<file path="config.mk">
export PLATFORM = ihp-sg13g2
export DESIGN_NAME = morse_symbol_ctrl
export DESIGN_NICKNAME = d
export VERILOG_FILES = /design/src/rtl/morse_symbol_ctrl.sv
export SDC_FILE = /design/constraint.sdc
export NUM_CORES = 1
export LEC_CHECK = 0
export BUFFER_PORTS_ARGS = -buffer_cell sg13g2_buf_2
export CAP_MARGIN = 20
export CORE_MARGIN = 18
export CORE_UTILIZATION = 58
export CTS_CLUSTER_DIAMETER = 40
export DETAILED_ROUTE_END_ITERATION = 6
export PLACE_DENSITY = 0.81
export SYNTH_ARGS = -nofsm -noshare
export SYNTH_HDL_FRONTEND = slang
export SYNTH_SLANG_ARGS = --single-unit
export TNS_END_PERCENT = 100
</file>
<file path="constraint.sdc">
create_clock -name clk -period 1.5 [get_ports clk]
set_input_delay 0.075 -clock clk [delete_from_list [all_inputs] [get_ports clk]]
set_output_delay 0.075 -clock clk [all_outputs]
set_load 0.01 [all_outputs]
</file>
<file path="src/rtl/morse_symbol_ctrl.sv">
// morse_symbol_ctrl: mark/space timing, dot/dash classification, letter assembly.
// Define MORSE_WORD_GAP_EN to include the GAP state and word_gap output.
module morse_symbol_ctrl #(
  parameter int unsigned CNT_BITS   = 8,
  parameter int unsigned DOT_MAX    = 2,
  parameter int unsigned LETTER_GAP = 3,
  parameter int unsigned WORD_GAP   = 7
) (
  input  logic       clk,
  input  logic       reset_n,
  input  logic       tick,
  input  logic       key,
  output logic       sym_valid,
  output logic       sym_dash,
  output logic       letter_valid,
  output logic [4:0] letter_code,
  output logic [2:0] letter_len,
  output logic       letter_err,
  output logic       word_gap
);

  typedef enum logic [1:0] {
    IDLE,
    MARK,
    SPACE,
    GAP
  } state_e;

  localparam logic [CNT_BITS-1:0] CNT_MAX = '1;
  localparam logic [CNT_BITS-1:0] DOT_LIM = CNT_BITS'(DOT_MAX);
  localparam logic [CNT_BITS-1:0] LG_CNT  = CNT_BITS'(LETTER_GAP);
`ifdef MORSE_WORD_GAP_EN
  localparam logic [CNT_BITS-1:0] WG_CNT  = CNT_BITS'(WORD_GAP);
`endif

  if (!(DOT_MAX < LETTER_GAP && LETTER_GAP < WORD_GAP &&
        WORD_GAP <= (2**CNT_BITS) - 1)) begin : g_cfg_err
    $error("morse_symbol_ctrl: inconsistent timing parameters");
  end

  state_e              state_q, state_d;
  logic [CNT_BITS-1:0] cnt_q, cnt_d, cnt_inc;
  logic                key_prev_q;
  logic                rise;
  logic                dash;
  logic [4:0]          code_q, code_d;
  logic [2:0]          len_q, len_d;
  logic                ovf_q, ovf_d;

  logic       sym_valid_q, sym_valid_d;
  logic       sym_dash_q, sym_dash_d;
  logic       letter_valid_q, letter_valid_d;
  logic [4:0] letter_code_q, letter_code_d;
  logic [2:0] letter_len_q, letter_len_d;
  logic       letter_err_q, letter_err_d;
  logic       word_gap_q, word_gap_d;

  always_ff @(posedge clk) begin
    if (!reset_n) begin
      state_q        <= IDLE;
      cnt_q          <= '0;
      key_prev_q     <= 1'b1;
      code_q         <= '0;
      len_q          <= '0;
      ovf_q          <= 1'b0;
      sym_valid_q    <= 1'b0;
      sym_dash_q     <= 1'b0;
      letter_valid_q <= 1'b0;
      letter_code_q  <= '0;
      letter_len_q   <= '0;
      letter_err_q   <= 1'b0;
      word_gap_q     <= 1'b0;
    end else begin
      state_q        <= state_d;
      cnt_q          <= cnt_d;
      key_prev_q     <= key;
      code_q         <= code_d;
      len_q          <= len_d;
      ovf_q          <= ovf_d;
      sym_valid_q    <= sym_valid_d;
      sym_dash_q     <= sym_dash_d;
      letter_valid_q <= letter_valid_d;
      letter_code_q  <= letter_code_d;
      letter_len_q   <= letter_len_d;
      letter_err_q   <= letter_err_d;
      word_gap_q     <= word_gap_d;
    end
  end

  // A tick on a key-edge cycle belongs to the interval that is ending.
  assign cnt_inc = (tick && cnt_q != CNT_MAX) ? cnt_q + 1'b1 : cnt_q;
  assign rise    = key & ~key_prev_q;
  assign dash    = cnt_inc > DOT_LIM;

  always_comb begin
    state_d        = state_q;
    cnt_d          = cnt_inc;
    code_d         = code_q;
    len_d          = len_q;
    ovf_d          = ovf_q;
    sym_valid_d    = 1'b0;
    sym_dash_d     = sym_dash_q;
    letter_valid_d = 1'b0;
    letter_code_d  = letter_code_q;
    letter_len_d   = letter_len_q;
    letter_err_d   = letter_err_q;
    word_gap_d     = 1'b0;
    unique case (state_q)
      IDLE: begin
        if (rise) begin
          state_d = MARK;
          cnt_d   = '0;
          code_d  = '0;
          len_d   = '0;
          ovf_d   = 1'b0;
        end
      end
      MARK: begin
        if (!key) begin
          cnt_d = '0;
          if (cnt_inc == '0) begin
            state_d = (len_q != '0) ? SPACE : IDLE;
          end else begin
            state_d     = SPACE;
            sym_valid_d = 1'b1;
            sym_dash_d  = dash;
            if (len_q < 3'd5) begin
              code_d = {code_q[3:0], dash};
              len_d  = len_q + 3'd1;
            end else begin
              ovf_d = 1'b1;
            end
          end
        end
      end
      SPACE: begin
        if (cnt_inc >= LG_CNT) begin
          letter_valid_d = 1'b1;
          letter_code_d  = code_q;
          letter_len_d   = len_q;
          letter_err_d   = ovf_q;
          if (rise) begin
            state_d = MARK;
            cnt_d   = '0;
            code_d  = '0;
            len_d   = '0;
            ovf_d   = 1'b0;
          end else begin
`ifdef MORSE_WORD_GAP_EN
            state_d = GAP;
`else
            state_d = IDLE;
            cnt_d   = '0;
`endif
          end
        end else if (rise) begin
          state_d = MARK;
          cnt_d   = '0;
        end
      end
`ifdef MORSE_WORD_GAP_EN
      GAP: begin
        if (cnt_inc >= WG_CNT) begin
          word_gap_d = 1'b1;
        end
        if (rise) begin
          state_d = MARK;
          cnt_d   = '0;
          code_d  = '0;
          len_d   = '0;
          ovf_d   = 1'b0;
        end else if (cnt_inc >= WG_CNT) begin
          state_d = IDLE;
          cnt_d   = '0;
        end
      end
`endif
      default: begin
        state_d = IDLE;
        cnt_d   = '0;
      end
    endcase
  end

  assign sym_valid    = sym_valid_q;
  assign sym_dash     = sym_dash_q;
  assign letter_valid = letter_valid_q;
  assign letter_code  = letter_code_q;
  assign letter_len   = letter_len_q;
  assign letter_err   = letter_err_q;
  assign word_gap     = word_gap_q;

endmodule
</file>
<file path="ihp-sg13g2_excerpts/config.mk">
# Excerpt of ihp-sg13g2/config.mk
# A value set with ?= is a default, which the design's own settings replace.
export DONT_USE_CELLS += \
sg13g2_lgcp_1 \
sg13g2_sighold \
sg13g2_slgcp_1 \
sg13g2_dfrbp_2
export IO_PLACER_V ?= Metal2
export IO_PLACER_H ?= Metal3
export CORE_MARGIN ?= 17.5
export PLACE_DENSITY ?= 0.65
export MIN_ROUTING_LAYER    ?= Metal2
export MAX_ROUTING_LAYER    ?= Metal5
</file>
<file path="ihp-sg13g2_excerpts/tech.lef">
# Excerpt of ihp-sg13g2/lef/sg13g2_tech.lef
LAYER Metal1
  TYPE ROUTING ;
  DIRECTION HORIZONTAL ;
  PITCH 0.42 ;
  WIDTH 0.16 ;
END Metal1
LAYER Metal2
  TYPE ROUTING ;
  DIRECTION VERTICAL ;
  PITCH 0.48 ;
  WIDTH 0.20 ;
END Metal2
LAYER Metal3
  TYPE ROUTING ;
  DIRECTION HORIZONTAL ;
  PITCH 0.42 ;
  WIDTH 0.20 ;
END Metal3
LAYER Metal4
  TYPE ROUTING ;
  DIRECTION VERTICAL ;
  PITCH 0.48 ;
  WIDTH 0.20 ;
END Metal4
LAYER Metal5
  TYPE ROUTING ;
  DIRECTION HORIZONTAL ;
  PITCH 0.42 ;
  WIDTH 0.20 ;
END Metal5
# Excerpt of ihp-sg13g2/lef/sg13g2_stdcell.lef
SITE CoreSite
  CLASS CORE ;
  SIZE 0.48 BY 3.78 ;
END CoreSite
</file>
<file path="ihp-sg13g2_excerpts/setRC.tcl">
# Excerpt of ihp-sg13g2/setRC.tcl
# Resistance in kohm and capacitance in pF, per um of wire. Final timing uses extracted values instead.
set_layer_rc -layer Metal2 -resistance 2.53519E-03 -capacitance 1.69121E-04
set_layer_rc -layer Metal3 -resistance 1.54329E-03 -capacitance 1.82832E-04
set_layer_rc -layer Metal4 -resistance 6.31424E-04 -capacitance 1.66454E-04
set_layer_rc -layer Metal5 -resistance 6.84051E-04 -capacitance 8.57431E-05
set_wire_rc -signal -resistance 2.07259E-03 -capacitance 1.73072E-04
set_wire_rc -clock -resistance 2.48603E-03 -capacitance 1.44812E-04
</file>
<file path="ihp-sg13g2_excerpts/cells.lib">
/* Parts of the Liberty data used for synthesis and timing (excerpt, values as in the source).
   Cells: for some kinds of gate, the type with the most total area after synthesis. Some cells of
   the worst setup path after layout are included. Some of that path's arcs have their delay table,
   in full. Other cells, attributes and tables are omitted. */
/* ihp-sg13g2/lib/sg13g2_stdcell_typ_1p20V_25C.lib */
library (sg13g2_stdcell_typ_1p20V_25C) {
  delay_model : table_lookup;
  capacitive_load_unit (1,pf);
  leakage_power_unit : "1pW";
  time_unit : "1ns";
  voltage_unit : "1V";
  nom_temperature : 25;
  nom_voltage : 1.2;
  operating_conditions (sg13g2_stdcell_typ_1p20V_25C) {
    process : 1;
    temperature : 25;
    voltage : 1.2;
  }
  lu_table_template (TIMING_DELAY_7x7ds1) {
    variable_1 : input_net_transition;
    variable_2 : total_output_net_capacitance;
  }
  cell (sg13g2_and2_1) {
    area : 9.072;
    cell_leakage_power : 137.61;
    pin (X) {
      direction : "output";
      function : "(A*B)";
    }
    pin (A) {
      direction : "input";
      capacitance : 0.00254256;
      rise_capacitance : 0.00254437;
      fall_capacitance : 0.00254074;
    }
    pin (B) {
      direction : "input";
      capacitance : 0.00253612;
      rise_capacitance : 0.0025895;
      fall_capacitance : 0.00248274;
    }
  }
  cell (sg13g2_dfrbpq_1) {
    area : 48.9888;
    cell_leakage_power : 510.516;
    pin (Q) {
      direction : "output";
      function : "IQ";
    }
    pin (CLK) {
      direction : "input";
      capacitance : 0.00276968;
      rise_capacitance : 0.00296935;
      fall_capacitance : 0.00253673;
    }
    pin (D) {
      direction : "input";
      capacitance : 0.00141962;
      rise_capacitance : 0.00140953;
      fall_capacitance : 0.00142972;
    }
    pin (RESET_B) {
      direction : "input";
      capacitance : 0.00508666;
      rise_capacitance : 0.00509659;
      fall_capacitance : 0.00507838;
    }
    ff (IQ,IQN) {
      clear : "RESET_B'";
      clocked_on : "CLK";
      next_state : "D";
    }
  }
  cell (sg13g2_mux2_1) {
    area : 18.144;
    cell_leakage_power : 246.339;
    pin (X) {
      direction : "output";
      function : "(!S*A0)+(S*A1)";
    }
    pin (A0) {
      direction : "input";
      capacitance : 0.00278055;
      rise_capacitance : 0.00282301;
      fall_capacitance : 0.00273808;
    }
    pin (A1) {
      direction : "input";
      capacitance : 0.00288461;
      rise_capacitance : 0.0029269;
      fall_capacitance : 0.00284232;
    }
    pin (S) {
      direction : "input";
      capacitance : 0.00505031;
      rise_capacitance : 0.00509659;
      fall_capacitance : 0.00500403;
    }
  }
  cell (sg13g2_nand2b_1) {
    area : 9.072;
    pin (Y) {
      direction : "output";
      function : "!(!A_N*B)";
      timing () {
        related_pin : "B";
        timing_sense : negative_unate;
        timing_type : combinational;
        cell_fall (TIMING_DELAY_7x7ds1) {
          index_1 ("0.0186, 0.0966, 0.174, 0.3294, 0.6408, 1.263, 2.5074");
          index_2 ("0.001, 0.0234, 0.039, 0.0648, 0.108, 0.18, 0.3");
          values ( \
            "0.0378554, 0.132506, 0.196462, 0.302053, 0.478916, 0.773413, 1.26427", \
            "0.0611691, 0.167966, 0.232847, 0.338875, 0.515902, 0.81089, 1.30158", \
            "0.0754259, 0.198831, 0.266945, 0.37446, 0.551809, 0.846785, 1.33795", \
            "0.0940075, 0.24977, 0.326231, 0.441276, 0.622631, 0.918241, 1.40941", \
            "0.118875, 0.329258, 0.423382, 0.556032, 0.754215, 1.0608, 1.55492", \
            "0.15409, 0.447406, 0.570418, 0.737968, 0.97323, 1.31611, 1.83709", \
            "0.205912, 0.609021, 0.783527, 1.00924, 1.31097, 1.72908, 2.32408" \
          );
        }
      }
    }
    pin (A_N) {
      direction : "input";
      capacitance : 0.00224218;
      rise_capacitance : 0.0022721;
      fall_capacitance : 0.00221226;
    }
    pin (B) {
      direction : "input";
      capacitance : 0.00302537;
      rise_capacitance : 0.00314371;
      fall_capacitance : 0.00290704;
    }
  }
  cell (sg13g2_nand3_1) {
    area : 9.072;
    cell_leakage_power : 87.1848;
    pin (Y) {
      direction : "output";
      function : "!(A*B*C)";
    }
    pin (A) {
      direction : "input";
      capacitance : 0.00287977;
      rise_capacitance : 0.00291574;
      fall_capacitance : 0.0028438;
    }
    pin (B) {
      direction : "input";
      capacitance : 0.00300949;
      rise_capacitance : 0.00311491;
      fall_capacitance : 0.00290407;
    }
    pin (C) {
      direction : "input";
      capacitance : 0.00297917;
      rise_capacitance : 0.00310025;
      fall_capacitance : 0.00285809;
    }
  }
  cell (sg13g2_nor2_2) {
    area : 10.8864;
    pin (Y) {
      direction : "output";
      function : "!(A+B)";
      timing () {
        related_pin : "A";
        timing_sense : negative_unate;
        timing_type : combinational;
        cell_fall (TIMING_DELAY_7x7ds1) {
          index_1 ("0.0186, 0.0966, 0.174, 0.3294, 0.6408, 1.263, 2.5074");
          index_2 ("0.001, 0.0234, 0.039, 0.0648, 0.108, 0.18, 0.3");
          values ( \
            "0.0236448, 0.0508169, 0.0683908, 0.097183, 0.145152, 0.224997, 0.357875", \
            "0.0488899, 0.091966, 0.11369, 0.145627, 0.195128, 0.275196, 0.407952", \
            "0.0630889, 0.119788, 0.147083, 0.184969, 0.24015, 0.323685, 0.457255", \
            "0.0821447, 0.160538, 0.196736, 0.246165, 0.313683, 0.409898, 0.552432", \
            "0.107761, 0.21851, 0.269656, 0.336558, 0.427792, 0.549322, 0.718819", \
            "0.140389, 0.295625, 0.369342, 0.466302, 0.592059, 0.759088, 0.979223", \
            "0.180284, 0.392225, 0.497334, 0.637543, 0.821696, 1.05597, 1.36156" \
          );
        }
      }
    }
    pin (A) {
      direction : "input";
      capacitance : 0.00580332;
      rise_capacitance : 0.0057576;
      fall_capacitance : 0.00584904;
    }
    pin (B) {
      direction : "input";
      capacitance : 0.00560432;
      rise_capacitance : 0.00575112;
      fall_capacitance : 0.00545751;
    }
  }
  cell (sg13g2_or3_1) {
    area : 12.7008;
    pin (X) {
      direction : "output";
      function : "(A+B+C)";
      timing () {
        related_pin : "B";
        timing_sense : positive_unate;
        timing_type : combinational;
        cell_fall (TIMING_DELAY_7x7ds1) {
          index_1 ("0.0186, 0.0966, 0.174, 0.3294, 0.6408, 1.263, 2.5074");
          index_2 ("0.001, 0.0234, 0.039, 0.0648, 0.108, 0.18, 0.3");
          values ( \
            "0.128107, 0.203094, 0.240933, 0.300179, 0.396809, 0.556906, 0.823261", \
            "0.156272, 0.231527, 0.269774, 0.328907, 0.425563, 0.585704, 0.852069", \
            "0.177169, 0.254006, 0.292505, 0.351961, 0.448708, 0.608977, 0.87564", \
            "0.209146, 0.28931, 0.328312, 0.388304, 0.485781, 0.645965, 0.91237", \
            "0.253286, 0.340232, 0.380473, 0.440705, 0.538595, 0.699444, 0.966367", \
            "0.31122, 0.411361, 0.453286, 0.516435, 0.613602, 0.774322, 1.04102", \
            "0.38955, 0.50993, 0.557556, 0.623937, 0.725409, 0.886033, 1.15326" \
          );
        }
      }
    }
    pin (A) {
      direction : "input";
      capacitance : 0.00259423;
      rise_capacitance : 0.00260481;
      fall_capacitance : 0.00258366;
    }
    pin (B) {
      direction : "input";
      capacitance : 0.00252763;
      rise_capacitance : 0.00256438;
      fall_capacitance : 0.00249088;
    }
    pin (C) {
      direction : "input";
      capacitance : 0.00240308;
      rise_capacitance : 0.00249939;
      fall_capacitance : 0.00230678;
    }
  }
}
</file>
# Yosys cells after proc, flatten, opt, wreduce, memory -nomap -nowiden
# Index checks and enable logic that the tools add are counted.
[classes]
addsub = 2
magnitude_cmp = 3
n_eq_ne = 8
muxes = 32
bitwise = 6
n_reduce_logical = 11
[op_table]
columns = ["cell", "count"]
rows = [
  ["$mux W8", 4],
  ["$mux W5", 5],
  ["$pmux W8 S3", 1],
  ["$mux W3", 5],
  ["$pmux W5 S3", 1],
  ["$mux W2", 5],
  ["$ne A2 B2 Y1 const B", 5],
  ["$reduce_and A5 Y1", 2],
  ["$pmux W3 S3", 1],
  ["$add A8 B1 Y8 const B", 1],
  ["$ge A8 B2 Y1 const B", 1],
  ["$gt A8 B2 Y1 const B", 1],
  ["$logic_not A8 Y1", 1],
  ["$mux W1", 8],
  ["$ne A8 B8 Y1 const B", 1],
  ["$pmux W2 S3", 1],
  ["$reduce_bool A3 Y1", 2],
  ["$not A1 Y1", 5],
  ["$reduce_and A2 Y1", 2],
  ["$add A3 B1 Y3 const B", 1],
  ["$lt A3 B3 Y1 const B", 1],
  ["$pmux W1 S3", 1],
  ["$reduce_and A3 Y1", 1],
  ["$reduce_or A3 Y1", 1],
  ["5 further kinds", 5],
]
[word_totals]
ff_bits = 32
out_inout_bits = 13
wordCells = 74

# Depth between registers and ports, before layout
[logic_depth]
word_depth = 8
ltp_mapped = 6

# Worst setup path before layout
# No wires, ideal clock.
[synth_path]
path_type = "register to register"
start = "register cnt_q[3]"
end = "register letter_len_q[0] (netlist: letter_len[0])"
arrival_ns = 1.029
required_ns = 1.383
slack_ns = 0.354
stages_incl_launch_ff = 7
n_path_buf = 1
period_less_slack_ns = 1.146
cell_sequence = "dfrbpq_1 > nor4_2 > nand3_1 > nand3_1 > buf_8 > mux2_1 > and2_1"
[synth_between]
elab_chain_len = 5
elab_cells_between_ends = 6
classes_between = "add/sub (1); order compare (1); eq/ne (1); mux (1); reduce/logical (2)"
[synth_lines]
columns = ["item", "line_no", "source"]
rows = [
  ["start: declaration", "42", "logic [CNT_BITS-1:0] cnt_q, cnt_d, cnt_inc;"],
  ["start signal: assignment", "75", "cnt_q <= cnt_d;"],
  ["parallel branches: the longest is 2 deep, another holds $add A8 B1 Y8", "n/a", ""],
  ["$mux W8 *", "91", "assign cnt_inc = (tick && cnt_q != CNT_MAX) ? cnt_q + 1'b1 : cnt_q;"],
  ["$ge A8 B2 Y1 *", "137", "if (cnt_inc >= LG_CNT) begin"],
  ["$reduce_and A2 Y1 (no source line) *", "n/a", ""],
  ["end signal: assignment", "84", "letter_len_q <= letter_len_d;"],
  ["end: declaration", "54", "logic [2:0] letter_len_q, letter_len_d;"],
]
# Mark *: on every way between the ends.
# A chain may end at the register's enable or synchronous reset.

# Worst setup path after layout
[layout_path]
start = "register state_q[0]"
end = "register code_q[4]"
[layout_between]
elab_chain_len = 3
elab_cells_between_ends = 10
classes_between = "eq/ne (6); mux (1); reduce/logical (3)"
[layout_lines]
columns = ["item", "line_no", "source"]
rows = [
  ["start: declaration", "41", "state_e state_q, state_d;"],
  ["start signal: assignment", "74", "state_q <= state_d;"],
  ["$eq A2 B2 Y1, or another cell as far along", "108", "unique case (state_q)"],
  ["$ne A2 B2 Y1 (no source line) / $reduce_bool A3 Y1 (equally long branches)", "n/a", ""],
  ["$reduce_and A5 Y1 (no source line)", "n/a", ""],
  ["end signal: assignment", "77", "code_q <= code_d;"],
  ["end: declaration", "46", "logic [4:0] code_q, code_d;"],
]
# Parallel ways exist; a longest one is shown, timed or not.

# Cells and area after synthesis, for the excerpt's cell types
[synth_cells_by_type]
columns = ["lib_cell", "count", "area_um2"]
rows = [
  ["dfrbpq_1", 32, 1567.6],
  ["mux2_1", 12, 217.7],
  ["and2_1", 22, 199.6],
  ["nand3_1", 12, 108.9],
  ["nand2b_1", 3, 27.2],
  ["or3_1", 2, 25.4],
  ["nor2_2", 1, 10.9],
  ["other types (24)", 85, 794.7],
  ["all cells", 169, 2952.0],
]

# Worst setup path after layout, arc by arc
# With extracted wires. A load is pins plus wire; the timer also models wire resistance, so a delay can differ from the table's value at that load.
[layout_launch]
path_type = "register to register"
launch_clk_at_ns = 0.2170
[layout_arcs]
columns = ["lib_cell", "arc", "edge_in_out", "input_wire_delay_ns", "in_slew_ns", "load_cap_pF", "cell_delay_ns"]
rows = [
  ["dfrbpq_1", "CLK->Q", "rise->rise", 0.0000, 0.0394, 0.0293, 0.2478],
  ["nand2b_1", "B->Y", "rise->fall", 0.0007, 0.1247, 0.0180, 0.1518],
  ["or3_1", "B->X", "fall->fall", 0.0002, 0.1241, 0.0080, 0.1872],
  ["a221oi_1", "B1->Y", "fall->rise", 0.0001, 0.0481, 0.0160, 0.2404],
  ["nor2_2", "A->Y", "rise->fall", 0.0002, 0.2568, 0.0348, 0.1646],
  ["mux2_1", "S->X", "fall->rise", 0.0005, 0.1124, 0.0030, 0.1594],
]
[layout_capture]
arrival_ns = 1.3700
required_ns = 1.5976
slack_ns = 0.2276

==> metrics.csv <==
metric;value;unit
status;completed;
synth_cell_type_count;31;
wl_metal2;2740;um
hold_ws;52.7;ps
clock-root-buffer;buf_4;
nets;232;
taps;0;
yosysSeqAreaShare;53.1;%
crit_path_end;code_q[4];
power.density;473;nW/um2
antenna-diode-count;0;
finalCritPeriodShare;84.8;%
overflow;0;
max_slew.worst_pin.slew;306;ps
synth_area_leaders;dfrbpq_1 (53%), mux2_1 (7.4%), and2_1 (6.8%);
dr.first_iter.drc_count;121;
ys_warn_count;1;
dp_cells;217;
port-buffer-count;15;
cp_max_fo;7;
peakVddDrop;3.47;mV
path_class;flip-flop to flip-flop;
wirelength;4720;um
synthCells;169;
fin_worst_skew;5.08;ps
arrival;1370;ps
cts_setup_buffers;0;
rsz0062_at_grt;no;
cts_sinks;32;
areaGrowthSynthToFinish;16.7;%
drv_fanout;0;
antenna_found_initial;0;
vias;1303;
hold_path_class;input port to flip-flop;
grtUsageTotal;6.62;%
antenna_left;0;
drc_errors;0;
cp-startpoint;state_q[0];
rr_startpoint;state_q[0];
stdcell_count;226;
grt_max_degree;9;
synth_top_area_cell;dfrbpq_1;
yosysTopAreaCellShare;53.1;%
vias_per_cell;5.77;
drv_cap;0;
cts_tree;done;
pre_cts_ws;254;ps
start_util;61.1;%
end_kind;flip-flop;
post_cts_resize_count;0;
gp_congestion;0.455;
avgSynthCellArea;17.5;um2
leakage;0.102;uW
rrSetupSlack;230;ps
htreeDepth;3;
final.setup.tns;0;ps
wl_per_cell;20.9;um
crit_required;1600;ps
synthMostInstantiatedCell;dfrbpq_1;
dr_wl_metal3;1780;um
wl_metal4;201;um
drt_pass1_iterations;4;
fmax;786;MHz
fill_cells;234;
fp.coreArea;4830;um2
holdCritStartpoint;key;
clock_path_buffers;2;
startpoint_type;flip-flop;
grt_pass1_vias;1331;
drive_gt1_share;12.8;%
postCtsHoldBufs;0;
final.setup.worst_slack;228;ps
die_y;107;um
r2r_cells;5;
ios;17;
chipWidth;107;um
grt_first_pass_wirelength;8060;um
finalHoldViolations;0;
synth.cell_area;2950;um2
highest_layer;Metal4;
rr_endpoint;code_q[4];
finalSetupViolCount;0;
path_clk_slew;40;ps
slew_violations;0;
numCtsBuffers;9;
insertion_delay;220;ps
rows;18;
synthFlopType;dfrbpq_1;
synth_seq_cells;32;
dp_hpwl;3700;um
synth_commonest_cells;dfrbpq_1 (32), and2_1 (22), nor2_1 (13), mux2_1 (12), nand3_1 (12);
die_area;11500;um2
min_period;1270;ps
relSlewSlack;87.8;%
-- per-stage QoR --
step | total power (uW) | cell area (um2) | util [%]
after floorplan | 1220 | 3180 | -
after global placement | 1230 | 3310 | 68.5
after detailed placement | 1230 | 3310 | 68.5
after CTS | 1640 | 3440 | 71.2
after global routing | 1680 | 3440 | 71.2
final | 1630 | 3440 | 71.2
-- worst max-delay path, cell delays in order, from the launching register on --
cell	delay [ps]
dfrbpq_1	250
nand2b_1	150
or3_1	190
a221oi_1	240
nor2_2	160
mux2_1	160
-- area by class of cell --
class / count / area (um2) / area share, %
inverter: 8 / 43.5 / 1.26
sequential: 32 / 1570 / 45.5
clock buffer: 9 / 131 / 3.79
timing repair buffer: 21 / 181 / 5.27
multi-input combinational: 123 / 1280 / 37.2
tie: 33 / 240 / 6.95
-- where the power goes --
group | switching, uW | internal [uW]
sequential | 5.98 | 1160
combinational | 38.9 | 18.6
clock | 186 | 219
-- cell families after synthesis --
| group | Yosys count | share of synthesized area [%] |
|---|---|---|
| AND/OR/NAND/NOR | 88 | 28.0 |
| flip-flops | 32 | 53.1 |
| AO/OA/AOI/OAI | 21 | 6.88 |
| multiplexers | 13 | 8.05 |
| buffers and inverters | 12 | 3.01 |
| other | 2 | 0.492 |
| XOR/XNOR | 1 | 0.492 |
-- state kept, by name, summed over array words and instances, names as in the netlist --
name	flops
cnt_q	8
code_q	5
letter_code	5
len_q	3
letter_len	3
state_q	2
key_prev_q	1
letter_err	1
letter_valid	1
ovf_q	1
sym_dash	1
sym_valid	1
-- metal layers --
metal   up-vias  global-route usage [%]
Metal5        -                       0
Metal4        0                   0.170
Metal3       37                    8.27
Metal2      572                    19.5
Metal1      694                       -
-- cells in the final DEF, fill, tap and decap left out, types with 7 or more instances in the layout --
| master | synthesis | final |
|---|---|---|
| tiehi | 1 | 32 |
| a21oi_1 | 7 | 7 |
| o21ai_1 | 11 | 11 |
| dfrbpq_1 | 32 | 32 |
| nand3_1 | 12 | 12 |
| inv_1 | 8 | 8 |
| nor2_1 | 13 | 13 |
| mux2_1 | 12 | 12 |
| buf_4 | 0 | 9 |
| and2_1 | 22 | 22 |
| nand2_1 | 10 | 10 |
| buf_2 | 0 | 16 |
-- how the worst min path moves through the flow --
stage,to,slack (ps),depth (start not counted)
floorplan,state_q[0],170,1
global placement,state_q[0],270,2
detailed placement,state_q[0],280,2
CTS,state_q[0],50,2
global route,sym_valid,40,2
finish,state_q[0],50,2
No activity file was read; power rests on OpenSTA's default activity.
